==> src/rtl/checker_channel.sv <==
// One scoring channel of the result checker: expected-value RAM, a
// saturating result index, and the compare that yields match/overflow
// strobes for the current result.
module checker_channel #(
  parameter int DATA_W = 8,
  parameter int DEPTH  = 8,
  parameter int ADDR_W = 3,
  parameter int IDX_W  = 4
) (
  input  logic              clock,
  input  logic              reset,
  input  logic              clear,
  input  logic              wr_en,
  input  logic [ADDR_W-1:0] wr_addr,
  input  logic [DATA_W-1:0] wr_data,
  input  logic              score,
  input  logic [DATA_W-1:0] act,
  output logic              match,
  output logic              overflow_hit,
  output logic [IDX_W-1:0]  idx,
  output logic [DATA_W-1:0] exp_data
);

  localparam int LA_W = (DEPTH > 1) ? $clog2(DEPTH) : 1;

  logic [DATA_W-1:0] mem [0:(2**LA_W)-1];
  logic              at_end;

  assign at_end = (idx == IDX_W'(DEPTH));

  // Expected memory has no reset so a loaded program survives a reset.
  always_ff @(posedge clock) begin
    if (wr_en && (int'(wr_addr) < DEPTH)) begin
      mem[wr_addr[LA_W-1:0]] <= wr_data;
    end
  end

  // Result index: cleared per run, saturates at DEPTH instead of wrapping.
  always_ff @(posedge clock or posedge reset) begin
    if (reset) begin
      idx <= '0;
    end else if (clear) begin
      idx <= '0;
    end else if (score && !at_end) begin
      idx <= idx + 1'b1;
    end
  end

  assign exp_data     = at_end ? '0 : mem[idx[LA_W-1:0]];
  assign match        = score && !at_end && (act == exp_data);
  assign overflow_hit = score && at_end;

endmodule

==> config.mk <==
export PLATFORM = ihp-sg13g2
export DESIGN_NAME = checker_channel
export DESIGN_NICKNAME = d
export VERILOG_FILES = /design/src/rtl/checker_channel.sv
export SDC_FILE = /design/constraint.sdc
export NUM_CORES = 1
export LEC_CHECK = 0
export ABC_CLOCK_PERIOD_IN_PS = 1850
export BUFFER_PORTS_ARGS = -buffer_cell sg13g2_buf_1
export CAP_MARGIN = 5
export CELL_PAD_IN_SITES_DETAIL_PLACEMENT = 0
export CELL_PAD_IN_SITES_GLOBAL_PLACEMENT = 1
export CORE_ASPECT_RATIO = 1.75
export CORE_MARGIN = 20
export CORE_UTILIZATION = 45
export CTS_BUF_LIST = sg13g2_buf_16
export CTS_CLUSTER_SIZE = 4
export DETAILED_ROUTE_END_ITERATION = 6
export PLACE_DENSITY = 0.79
export SLEW_MARGIN = 30
export SYNTH_ARGS = -nofsm -noshare
export SYNTH_HDL_FRONTEND = slang
export SYNTH_SLANG_ARGS = --single-unit
==> constraint.sdc <==
create_clock -name clock -period 1.85 [get_ports clock]
set_clock_uncertainty 0.05 [all_clocks]
set_input_delay 0.37 -clock clock [delete_from_list [all_inputs] [get_ports clock]]
set_output_delay 0.37 -clock clock [all_outputs]
set_load 0.1 [all_outputs]
==> results list, run 1 <==
- Area post-placement: 6790 µm²
- The flow ran to the end, but the final reports show violations.
* XOR/XNOR share of the synthesized area: 3.44%
- Summing the areas of all and, or, nand and nor instances in the mapped netlist gives 4.48% of the synthesized area.
- After technology mapping, the gate count stands at 221.
* Final count of pins violating max slew: 0
- The clock passes through at most 2 buffers.
- STA classifies the critical path endpoint as a primary output.
* Number of DRC markers after the initial detailed-route iteration: 84
* Clk root buf: sg13g2_buf_16
- Cell taking the most area after synthesis: sg13g2_dfrbpq_1
- For the worst setup path, the data required time is 1.43 ns.
- Drt first pass iters: 4
- Across every metal layer, demand over resource in global routing totals 6.55%.
- For the worst setup path, the data arrival time is 1.53 ns.
* Routability congestion estimate from global placement: 0.507
- The worst setup path is launched from a register.
- In this run, distinct cell masters in the synthesized netlist total 27.
- Global routing used 0% of the available Metal4 tracks.
- Most used DFF post-synth: sg13g2_dfrbpq_1
* Post-route cell area: 7890 µm²
- For this run, the top clock speed supported by timing is 513 MHz.
* Proportion of synthesized area in mux cells: 30.6%
* Compound-Gate Fraction of Synth Area: 1.65%
- Vertical extent of the die: 192 µm
- The number of max-fanout violations in the final report is 1.
- Routed wire length per instance: 28.3 µm
* Crit-path max FO: 8
* Largest net degree at the start of global routing: 17
- Number of setup violations in the final report: 1
* Total routed wirelength: 10600 µm
- By area, the combinational part of the netlist is dominated by multiplexers.
- Worst vdd ir: 4370 µV
* Total via count in the routed design: 2090
- Clock tree synthesis found a total of 68 sinks.
- The number of antenna violations at the first check in global routing came to 0.
- Wire length of the first global-routing pass: 16500 µm
- Critical Setup Path Class: register to primary output
* R2R Setup Slk: 0.66 ns
- Dividing the final minimum period by the clock period gives 105%.
* Leading post-synthesis cells by instance count: 68 x sg13g2_dfrbpq_1, 66 x sg13g2_mux2_1, 16 x sg13g2_mux4_1
- Seq cells post-synth: 68
- Number of tap cells added at floorplan: 0
- Counting the fill cells in the layout gives 600.
- Final ANT Viol Nets: 0
- Boundary pin count: 38
* Max_cap viols: 0
- At the end of the flow, the number of nets in the layout was 387.
* Slew at the pin closest to its max-slew limit: 0.441 ns
* Worst min-delay path class: register to register
- Overall die area: 24300 µm²
- Post-layout total power: 5.28 mW
- Row Count: 39
- Diodes inserted: 0
* Sequential share of the synthesized area: 56.4%
- The via count of the first global-routing pass was 2314.
- In the routed layout, each cell is associated on average with a via count of 5.56.
* Buffers on Ports: 37
* Final Hold Viols: 0
- In the global route stage, Metal2 resource usage came out at 17.3%.
- Clock-pin slew was measured on the worst setup and hold paths at 0.02 ns.
* Quantity of hold-fixing buffers added after cts: 0
- Horizontal die dimension: 127 µm
* Fin crit period: 1.95 ns
- Effective utilization at floorplan: 46.4%
- TritonCTS created 17 clock buffers.
- Static leakage: 371 nW
- Total overflow reported by the global router: 0
- Half-perimeter wire length after detailed placement: 7580 µm
- Yosys attributes the largest share of cell area to sg13g2_dfrbpq_1 56%, sg13g2_mux2_1 20%, sg13g2_mux4_1 10%.
- Grt peak-use layer: Metal2
- Each instance of the synthesized netlist takes up on average 26.7 µm².
* Slew headroom: 82.4%
- Share of the core filled with cells in the final layout: 61.9%
* TritonCTS clock tree: built
* Setup WS post-layout: -0.0998 ns
* Fraction of final layout cells sized beyond drive strength 1: 11.7%
- By instance count, the leading cell after synthesis is sg13g2_dfrbpq_1.
- For this run, the number of Yosys warnings is 1.
- The H-tree generated during clock tree synthesis spans 4 levels.
* Total core area: 12700 µm²
- For this run, design rule violations remaining after detail routing come to 0.
- The tightest hold path in the finished design has a slack of 0.263 ns.
- After synthesis, the largest area contributor takes up 56.4% of total cell area.
* Source-to-sink clock delay at the later pin of the worst-skew pair: 0.21 ns
- Total power density per cell area: 669 nW/µm²
- Metal3 Resource Use GR: 9.79%
* Area Overhead vs Synth: 33.4%
* Violations in the final reports: max-fanout violations, negative setup slack
- Netlist area before placement: 5910 µm²
- RSZ-0062 raised after global routing: yes
## final timing paths
kind                       startpoint        end  depth (start not counted)
max reg2reg                    idx[0]     idx[0]                          7
min in group asynchronous       reset     idx[2]                          2
min reg2reg                 mem[6][1]  mem[6][1]                          1
min                         mem[6][1]  mem[6][1]                          1
max in group asynchronous       reset     idx[0]                          2
max                            idx[1]      match                          9
## routing by layer
layer | routed length [µm] | up-vias
Metal5 | 0 | -
Metal4 | 63 | 0
Metal3 | 4480 | 12
Metal2 | 6080 | 964
Metal1 | - | 1114
## stage by stage
stage	std cells	setup TNS [ns]	worst slack, ns
after global routing	376	-0.282	-0.190
after floorplan	284	0	0.00396
final	376	-0.0998	-0.0998
after global placement	329	0	0.104
after CTS	378	-0.175	-0.0788
after detailed placement	329	0	0.0812
## cells in the final DEF, fill, tap and decap left out
master | synthesis | layout
sg13g2_or2_1 | 1 | 1
sg13g2_buf_2 | 3 | 3
sg13g2_nand4_1 | 1 | 1
sg13g2_nor2_2 | 2 | 2
sg13g2_a22oi_1 | 6 | 6
sg13g2_tiehi | 1 | 64
sg13g2_dfrbpq_2 | 0 | 3
sg13g2_xnor2_1 | 10 | 10
sg13g2_inv_8 | 0 | 1
sg13g2_buf_1 | 3 | 51
sg13g2_and4_2 | 0 | 1
sg13g2_mux2_1 | 66 | 66
sg13g2_and2_1 | 1 | 1
sg13g2_nor2_1 | 9 | 9
sg13g2_a21oi_1 | 1 | 1
sg13g2_a21oi_2 | 1 | 1
sg13g2_buf_4 | 1 | 3
sg13g2_buf_8 | 0 | 9
sg13g2_nor4_2 | 0 | 1
sg13g2_nor4_1 | 2 | 1
sg13g2_o21ai_1 | 1 | 1
sg13g2_nor3_1 | 1 | 1
sg13g2_nor2b_1 | 3 | 3
sg13g2_nand3_1 | 1 | 1
sg13g2_buf_16 | 2 | 20
sg13g2_xor2_1 | 4 | 4
sg13g2_nand2_1 | 3 | 3
sg13g2_nand2b_1 | 5 | 5
sg13g2_dfrbpq_1 | 68 | 65
sg13g2_mux4_1 | 16 | 16
sg13g2_inv_1 | 8 | 22
## area by class of cell
cell class                      count  area [µm²]  area share [%]
Sequential cell                    68        3340            42.3
Multi-Input combinational cell    135        2390            30.3
Timing Repair Buffer               69         789            10.0
Clock buffer                       17         771            9.78
Tie cell                           64         464            5.89
Clock inverter                     15        81.6            1.04
Inverter                            8        56.2           0.713
## cell families (layout without fill, tap and decap cells)
| kind of cell | count (synthesis) | count (layout) |
|---|---|---|
| compound gates | 9 | 9 |
| xor+xnor | 14 | 14 |
| buf+inv | 17 | 109 |
| flops | 68 | 68 |
| mux | 82 | 82 |
| other cells | 1 | 64 |
| simple gates | 30 | 30 |
## critical path, stage by stage (launching register included)
cell and delay [ns]:
sg13g2_dfrbpq_2 0.22, sg13g2_buf_16 0.11, sg13g2_buf_8 0.07, sg13g2_mux4_1 0.13
sg13g2_a22oi_1 0.12, sg13g2_buf_1 0.11, sg13g2_xnor2_1 0.09, sg13g2_nor4_2 0.15
sg13g2_and4_2 0.22, sg13g2_buf_16 0.10
## registers in the layout (all words and copies together) (netlist names)
signal  flops
mem        64
idx         4
## power by group
part	switching (mW)	internal [mW]
clock	0.529	1.35
combinational	0.449	0.471
sequential	0.110	2.37
total	1.09	4.19
## what timing repair did
| action | 4_1_cts | 5_1_grt |
|---|---|---|
| setup buffers | 18 | 2 |
| endpoints found under the setup margin | 1 | 3 |
| gates resized for setup | 6 | 8 |
| pin swaps | 6 | 2 |
No activity file was read; power rests on OpenSTA's default activity.
==> run 2: changes to the inputs <==
==> constraint.sdc (replaced) <==
create_clock -name clock -period 1.85 [get_ports clock]
set_clock_uncertainty 0.05 [all_clocks]
set_input_delay 0.37 -clock clock [delete_from_list [all_inputs] [get_ports clock]]
set_output_delay 0.37 -clock clock [all_outputs]
set_load 0.01 [all_outputs]
==> results list, run 2 (synthesis results as in run 1) <==
- The number of slew-limit violations in the final report is 0 (unchanged).
- Diodes inserted: 0 (unchanged)
- Fillcell total: 618 (was 600)
- The share of the cycle needed by the critical path after routing came to 102% (was 105%).
- Deepest level of the CTS H-tree: 4 (unchanged)
* Fin crit period: 1.89 ns (was 1.95 ns)
- The synthesis-to-finish area growth was 31.6% (was 33.4%).
- The number of max-fanout violations in the final report came to 1 (unchanged).
- The worst min-delay path startpoint is mem[0][5] (was mem[6][1]).
* Launching point of the worst reg2reg path: idx[0] (unchanged)
- The most common cell after layout, fill and taps aside is sg13g2_buf_1 (was sg13g2_mux2_1).
- Slew at the pin closest to its max-slew limit: 0.453 ns (was 0.441 ns)
- Setup WS post-layout: -0.0415 ns (was -0.0998 ns)
* Area post-placement: 6640 µm² (was 6790 µm²)
- Maximum number of buffers from clock root to sink: 2 (unchanged)
- RSZ-0062 raised after global routing: yes (unchanged).
* Post-route cell area: 7780 µm² (was 7890 µm²)
- Data arrival at the endpoint of the critical path: 1.47 ns (was 1.53 ns)
- WHS Endpoint: mem[0][5] (was mem[6][1])
* Number of setup violations in the final report: 3 (was 1)
- The count of buffering cells on the critical path with inverters included came to 3 (was 4).
- Reg-to-Reg End: idx[0] (unchanged)
- Via count of the first global-routing pass: 2237 (was 2314)
* Number of cells on the worst reg-to-reg path: 7 (unchanged)
- Wire length of the first global-routing pass: 15700 µm (was 16500 µm)
- The CTS tree is built (unchanged).
- Total clock buffers created by CTS: 17 (unchanged)
- The via count of the routed design is 2079 (was 2090).
* Overall die area: 24300 µm² (unchanged)
* F_max: 529 MHz (was 513 MHz)
* Row Count: 39 (unchanged)
- The reported max-cap violation count is 0 (unchanged).
- The maximum vdd drop is 5490 µV (was 4370 µV).
- Worst Setup Start Kind: register (unchanged)
* R2R Setup Slk: 0.66 ns (about the same)
* Number of DRC markers after the initial detailed-route iteration: 65 (was 84)
- Drt first pass iters: 4 (unchanged)
- Violations in the final reports: max-fanout violations, negative setup slack (unchanged).
* Static leakage: 370 nW (was 371 nW)
* Result of the run: finished, violations left (unchanged)
* Number of flip-flops in the largest register: 64 (unchanged)
- The capturing element type of the critical path is a primary output (unchanged).
* Hold path cells: 1 (unchanged)
* Worst Path Required: 1.43 ns (about the same)
* Cells along the critical path: buf_2 -> nor2_2 -> a21oi_2 -> buf_1 -> a22oi_1 -> xnor2_1 -> nor4_2 -> and4_1 -> buf_2 (was buf_16 -> buf_8 -> mux4_1 -> a22oi_1 -> buf_1 -> xnor2_1 -> nor4_2 -> and4_2 -> buf_16)
* Vertical extent of the die: 192 µm (unchanged)
- The HPWL after detailed placement came to 7490 µm (was 7580 µm).
- The number of primary I/O pins came to 38 (unchanged).
- The final standard cell utilization of the core was 61.1% (was 61.9%).
- The starting density of the core is 46.4% (unchanged).
- The wire length per cell after detailed routing came to 27.6 µm (was 28.3 µm).
- The cell total after placement came to 330 (was 329).
* Net count reported at finish: 400 (was 387)
- Total Routing Usage GR: 6.27% (was 6.55%)
- Worst min-delay path class: register to register (unchanged)
* Top cell family by delay on the critical path: simple AND/OR/NAND/NOR gates (was buffers and inverters)
- Fraction of final layout cells sized beyond drive strength 1: 10.1% (was 11.7%)
- The pin count of the biggest net entering global routing came to 17 (unchanged).
- The power density over cell area came to 638 nW/µm² (was 669 nW/µm²).
- The count of clock tree sinks was 68 (unchanged).
* Crit-path max FO: 6 (was 8)
- The final RePlAce weighted congestion is 0.490 (was 0.507).
- DRC Markers: 0 (unchanged)
* CP max stage delay: 0.21 ns (was 0.22 ns)
- The worst-case headroom to the max-slew limit was 81.9% (was 82.4%).
* Total core area: 12700 µm² (unchanged)
- The average vias per placed instance is 5.39 (was 5.56).
* Source-to-sink clock delay at the later pin of the worst-skew pair: 0.21 ns (about the same)
- The number of antenna violations at the first check in global routing was 0 (unchanged).
- Commonest cells after routing, fill and taps aside: 68 x sg13g2_buf_1, 66 x sg13g2_mux2_1, 66 x sg13g2_dfrbpq_1, 64 x sg13g2_tiehi, 19 x sg13g2_inv_1 (was 66 x sg13g2_mux2_1, 65 x sg13g2_dfrbpq_1, 64 x sg13g2_tiehi, 51 x sg13g2_buf_1, 22 x sg13g2_inv_1).
- Final Hold Viols: 0 (unchanged)
- Total routed wirelength: 10700 µm (was 10600 µm)
* Clk root buf: sg13g2_buf_16 (unchanged)
* Buffers on Ports: 37 (unchanged)
- The count of placed standard cells in the final layout, fillers left out was 386 (was 376).
- Clock transition at path regs: 0.02 ns (about the same)
* Crit-path most repeated cell: sg13g2_buf_2 (was sg13g2_buf_16)
- The width of the chip was 127 µm (unchanged).
- CP max-delay cell: sg13g2_dfrbpq_2 (unchanged)
- Number of tap cells added at floorplan: 0 (unchanged)
* Final ANT Viol Nets: 0 (unchanged)
* Total overflow reported by the global router: 0 (unchanged)
- Critical Setup Path Class: register to primary output (unchanged)
[run 2: changes by cell type in the layout (fill, tap and decap cells not counted), sizes merged]
cell,before,now
inv,23,20
buf,86,99
[run 2: worst register-to-register path: cells and delay by family, from the launching register on]
family        cells  stage delay, ns
xor+xnor          1            0.11
flops             1            0.21
simple gates      3            0.37
buf+inv           3            0.33
[run 2: area by class of cell]
| type | instances | area, µm² | share of cell area (%) |
|---|---|---|---|
| Clock buffer | 17 | 771 | 9.92 |
| Clock inverter | 12 | 65.3 | 0.840 |
| Inverter | 8 | 45.4 | 0.583 |
| Multi-Input combinational cell | 135 | 2390 | 30.7 |
| Sequential cell | 68 | 3330 | 42.9 |
| Tie cell | 64 | 464 | 5.97 |
| Timing Repair Buffer | 82 | 708 | 9.10 |
[run 2: timing repair]
item / CTS / global route
hold buffers: 0 / 0
pin swaps: 7 / 6
setup endpoints to repair: 1 / 2
hold endpoints to repair: 0 / 0
gates resized for setup: 13 / 7
setup buffers: 10 / 17
[run 2: report_power, final]
group	switching (mW)	internal (mW)	total, mW
clock network	0.522	1.34	1.86
registers	0.111	2.37	2.48
logic	0.241	0.378	0.618
[run 2: layer usage]
layer | track usage [%] | routed length [µm]
Metal2 | 15.9 | 5900
Metal3 | 9.80 | 4600
Metal4 | 0.155 | 154
Metal5 | 0 | 0
[run 2: worst max-delay path by stage]
stage                start     to  slack (ns)  cells after the start
finish              idx[1]  match       -0.04                      9
global route        idx[1]  match       -0.11                      9
CTS                 idx[0]  match       -0.01                      7
detailed placement  idx[0]  match        0.07                      7
global placement    idx[0]  match        0.08                      7
floorplan           idx[0]  match        0.29                      6
[run 2: stage by stage]
step	setup TNS, ns	total power [mW]	hold WS [ns]	worst slack [ns]
floorplan	0	2.88	0.247	0.288
global placement	0	3.02	0.258	0.0817
detailed placement	0	3.03	0.259	0.0748
CTS	-0.0137	4.95	0.262	-0.0137
global route	-0.303	5.13	0.270	-0.113
finish	-0.0603	4.96	0.261	-0.0415
==> run 3: changes to the inputs <==
--- a/config.mk
+++ b/config.mk
@@ -10,12 +10,13 @@
 export CAP_MARGIN = 5
 export CELL_PAD_IN_SITES_DETAIL_PLACEMENT = 0
 export CELL_PAD_IN_SITES_GLOBAL_PLACEMENT = 1
-export CORE_ASPECT_RATIO = 1.75
+export CORE_ASPECT_RATIO = 0.9
 export CORE_MARGIN = 20
 export CORE_UTILIZATION = 45
 export CTS_BUF_LIST = sg13g2_buf_16
 export CTS_CLUSTER_SIZE = 4
 export DETAILED_ROUTE_END_ITERATION = 6
+export HOLD_SLACK_MARGIN = 0.03
 export PLACE_DENSITY = 0.79
 export SLEW_MARGIN = 30
 export SYNTH_ARGS = -nofsm -noshare
==> results list, run 3 (synthesis results as in run 1) <==
- Antenna violations before repair: 0 (unchanged)
* Diodes inserted: 0 (unchanged)
- Crit-path max FO: 8 (was 6)
- Fin crit period: 1.85 ns (was 1.89 ns)
* TritonCTS clock tree: built (unchanged)
* Share of the clock period used by the worst path after layout: 99.7% (was 102%)
* Result of the run: finished, violations left (unchanged)
* Clk root buf: sg13g2_buf_16 (unchanged)
* Fillcell total: 635 (was 618)
- Quantity of hold-fixing buffers added after cts: 0 (unchanged)
- Number of setup violations in the final report: 0 (was 3)
* Wire length of the first global-routing pass: 16300 µm (was 15700 µm)
* Half-perimeter wire length after detailed placement: 7550 µm (was 7490 µm)
- The worst-case headroom to the max-slew limit came to 86.5% (was 81.9%).
- F_max: 542 MHz (was 529 MHz)
- Row Count: 28 (was 39)
- Maximum number of buffers from clock root to sink: 2 (unchanged)
- Violations in the final reports: max-fanout violations (was max-fanout violations, negative setup slack).
- The number of flip-flops in the largest register is 64 (unchanged).
* Critical Setup Path Class: register to primary output (unchanged)
- Total routed wirelength: 10600 µm (was 10700 µm)
- Routability congestion estimate from global placement: 0.529 (was 0.490)
- The number of slew-limit violations in the final report is 0 (unchanged).
- Routed wire length per instance: 28.8 µm (was 27.6 µm)
- Final Hold Viols: 0 (unchanged)
- The count of clock tree sinks came to 68 (unchanged).
- The static leakage power was 374 nW (was 370 nW).
- Effective utilization at floorplan: 46.3% (was 46.4%)
- The number of nets still failing antenna checks after routing was 0 (unchanged).
* Area post-placement: 6630 µm² (was 6640 µm²)
- Commonest cells after routing, fill and taps aside: 66 x sg13g2_mux2_1, 65 x sg13g2_dfrbpq_1, 64 x sg13g2_tiehi, 54 x sg13g2_buf_1, 20 x sg13g2_inv_1 (was 68 x sg13g2_buf_1, 66 x sg13g2_mux2_1, 66 x sg13g2_dfrbpq_1, 64 x sg13g2_tiehi, 19 x sg13g2_inv_1).
- The inserted tap cell count was 0 (unchanged).
* Vertical extent of the die: 149 µm (was 192 µm)
- Total Routing Usage GR: 6.35% (was 6.27%)
- The width of the chip was 161 µm (was 127 µm).
* Number of cells in the finished layout apart from fillers: 369 (was 386)
* Worst Path Required: 1.43 ns (about the same)
- The transition time of the tightest slew-check pin is 0.338 ns (was 0.453 ns).
- Buffers on Ports: 37 (unchanged)
- Average vias per placed instance: 5.61 (was 5.39)
- The cell total after placement came to 329 (was 330).
- Source-to-sink clock delay at the later pin of the worst-skew pair: 0.21 ns (about the same)
- The number of CTS-inserted buffers is 17 (unchanged).
* Worst vdd ir: 9520 µV (was 5490 µV)
* Fraction of final layout cells sized beyond drive strength 1: 10.3% (was 10.1%)
* Area Overhead vs Synth: 30.0% (was 31.6%)
- The clock input transition at the sequential cells of the worst setup and hold paths came to 0.02 ns (about the same).
- The pin count of the biggest net entering global routing came to 17 (unchanged).
* Deepest level of the CTS H-tree: 4 (unchanged)
- Share of the core filled with cells in the final layout: 60.2% (was 61.1%)
* Number of DRC markers after the initial detailed-route iteration: 86 (was 65)
- The area of the die was 23900 µm² (was 24300 µm²).
* Total overflow reported by the global router: 0 (unchanged)
- Worst Setup Start Kind: register (unchanged)
- Type of destination of the critical path: primary output (unchanged)
- Via count of the first global-routing pass: 2341 (was 2237)
- RSZ-0062 raised after global routing: yes (unchanged).
- Post-route cell area: 7680 µm² (was 7780 µm²)
* Total via count in the routed design: 2070 (was 2079)
* Total power density per cell area: 646 nW/µm² (was 638 nW/µm²)
- Net count reported at finish: 383 (was 400)
- The reported max-cap violation count was 0 (unchanged).
* Max-fanout violation count: 1 (unchanged)
* Most common cell after layout, fill and taps aside: sg13g2_mux2_1 (was sg13g2_buf_1)
- The data arrival time of the worst path was 1.43 ns (was 1.47 ns).
- The number of primary I/O pins was 38 (unchanged).
- The class of the most critical hold timing path is register to register (unchanged).
- The post-detailed-route DRC marker count came to 0 (unchanged).
- Post-layout total power: 4.96 mW (about the same)
- Total core area: 12800 µm² (was 12700 µm²)
- The setup TNS is 0 ns (was -0.0603 ns).
- The number of detailed-routing iterations run before antenna repair came to 4 (unchanged).
==> run 3: path summary, 6_finish.rpt <==
kind                       startpoint        end  slack [ns]  depth (start not counted)
min                         mem[0][7]  mem[0][7]        0.27                          1
min reg2reg                 mem[0][7]  mem[0][7]        0.27                          1
max in group asynchronous       reset     idx[3]        1.33                          2
max                            idx[1]      match       0.005                          9
max reg2reg                    idx[0]     idx[0]        0.73                          6
min in group asynchronous       reset     idx[2]        0.40                          2
==> run 3: worst max-delay path: stages (launching register included) <==
cell,delay [ns]
sg13g2_dfrbpq_2,0.21
sg13g2_buf_16,0.09
sg13g2_buf_1,0.07
sg13g2_buf_1,0.08
sg13g2_mux4_1,0.14
sg13g2_a22oi_1,0.14
sg13g2_xnor2_1,0.10
sg13g2_nor4_2,0.12
sg13g2_and4_1,0.18
sg13g2_buf_2,0.09
==> run 3: stage by stage <==
stage          setup slack, ns  hold slack, ns
6_report               0.00483           0.265
5_1_grt                -0.0886           0.272
4_1_cts               -0.00589           0.268
3_5_place_dp             0.136           0.260
3_3_place_gp             0.160           0.258
2_1_floorplan            0.288           0.247
==> run 3: metal layers <==
| layer | routed length [µm] | vias up | global-route usage (%) |
|---|---|---|---|
| Metal3 | 5190 | 25 | 11.1 |
| Metal5 | 0 | - | 0 |
| Metal4 | 113 | 0 | 0 |
| Metal1 | - | 1098 | - |
| Metal2 | 5310 | 947 | 14.8 |
==> run 3: final cells by class <==
cell class                 count  area (µm²)  area share, %
clock buffer                  17         771           10.0
timing repair buffer          65         601           7.82
inverter                       8        43.5          0.567
clock inverter                12        65.3          0.850
multi-input combinational    135        2400           31.2
sequential                    68        3340           43.4
tie                           64         464           6.05
==> run 3: timing repair <==
item	4_1_cts	5_1_grt
setup endpoints to repair	1	2
setup buffers	9	4
hold endpoints to repair	0	0
gates resized for setup	12	7
pin swaps	9	9
==> run 3: report_power, final <==
| part | switching (mW) | internal, mW | total, mW |
|---|---|---|---|
| Clock | 0.529 | 1.34 | 1.87 |
| Combinational | 0.239 | 0.362 | 0.602 |
| Sequential | 0.114 | 2.37 | 2.49 |
| Total | 0.882 | 4.08 | 4.96 |
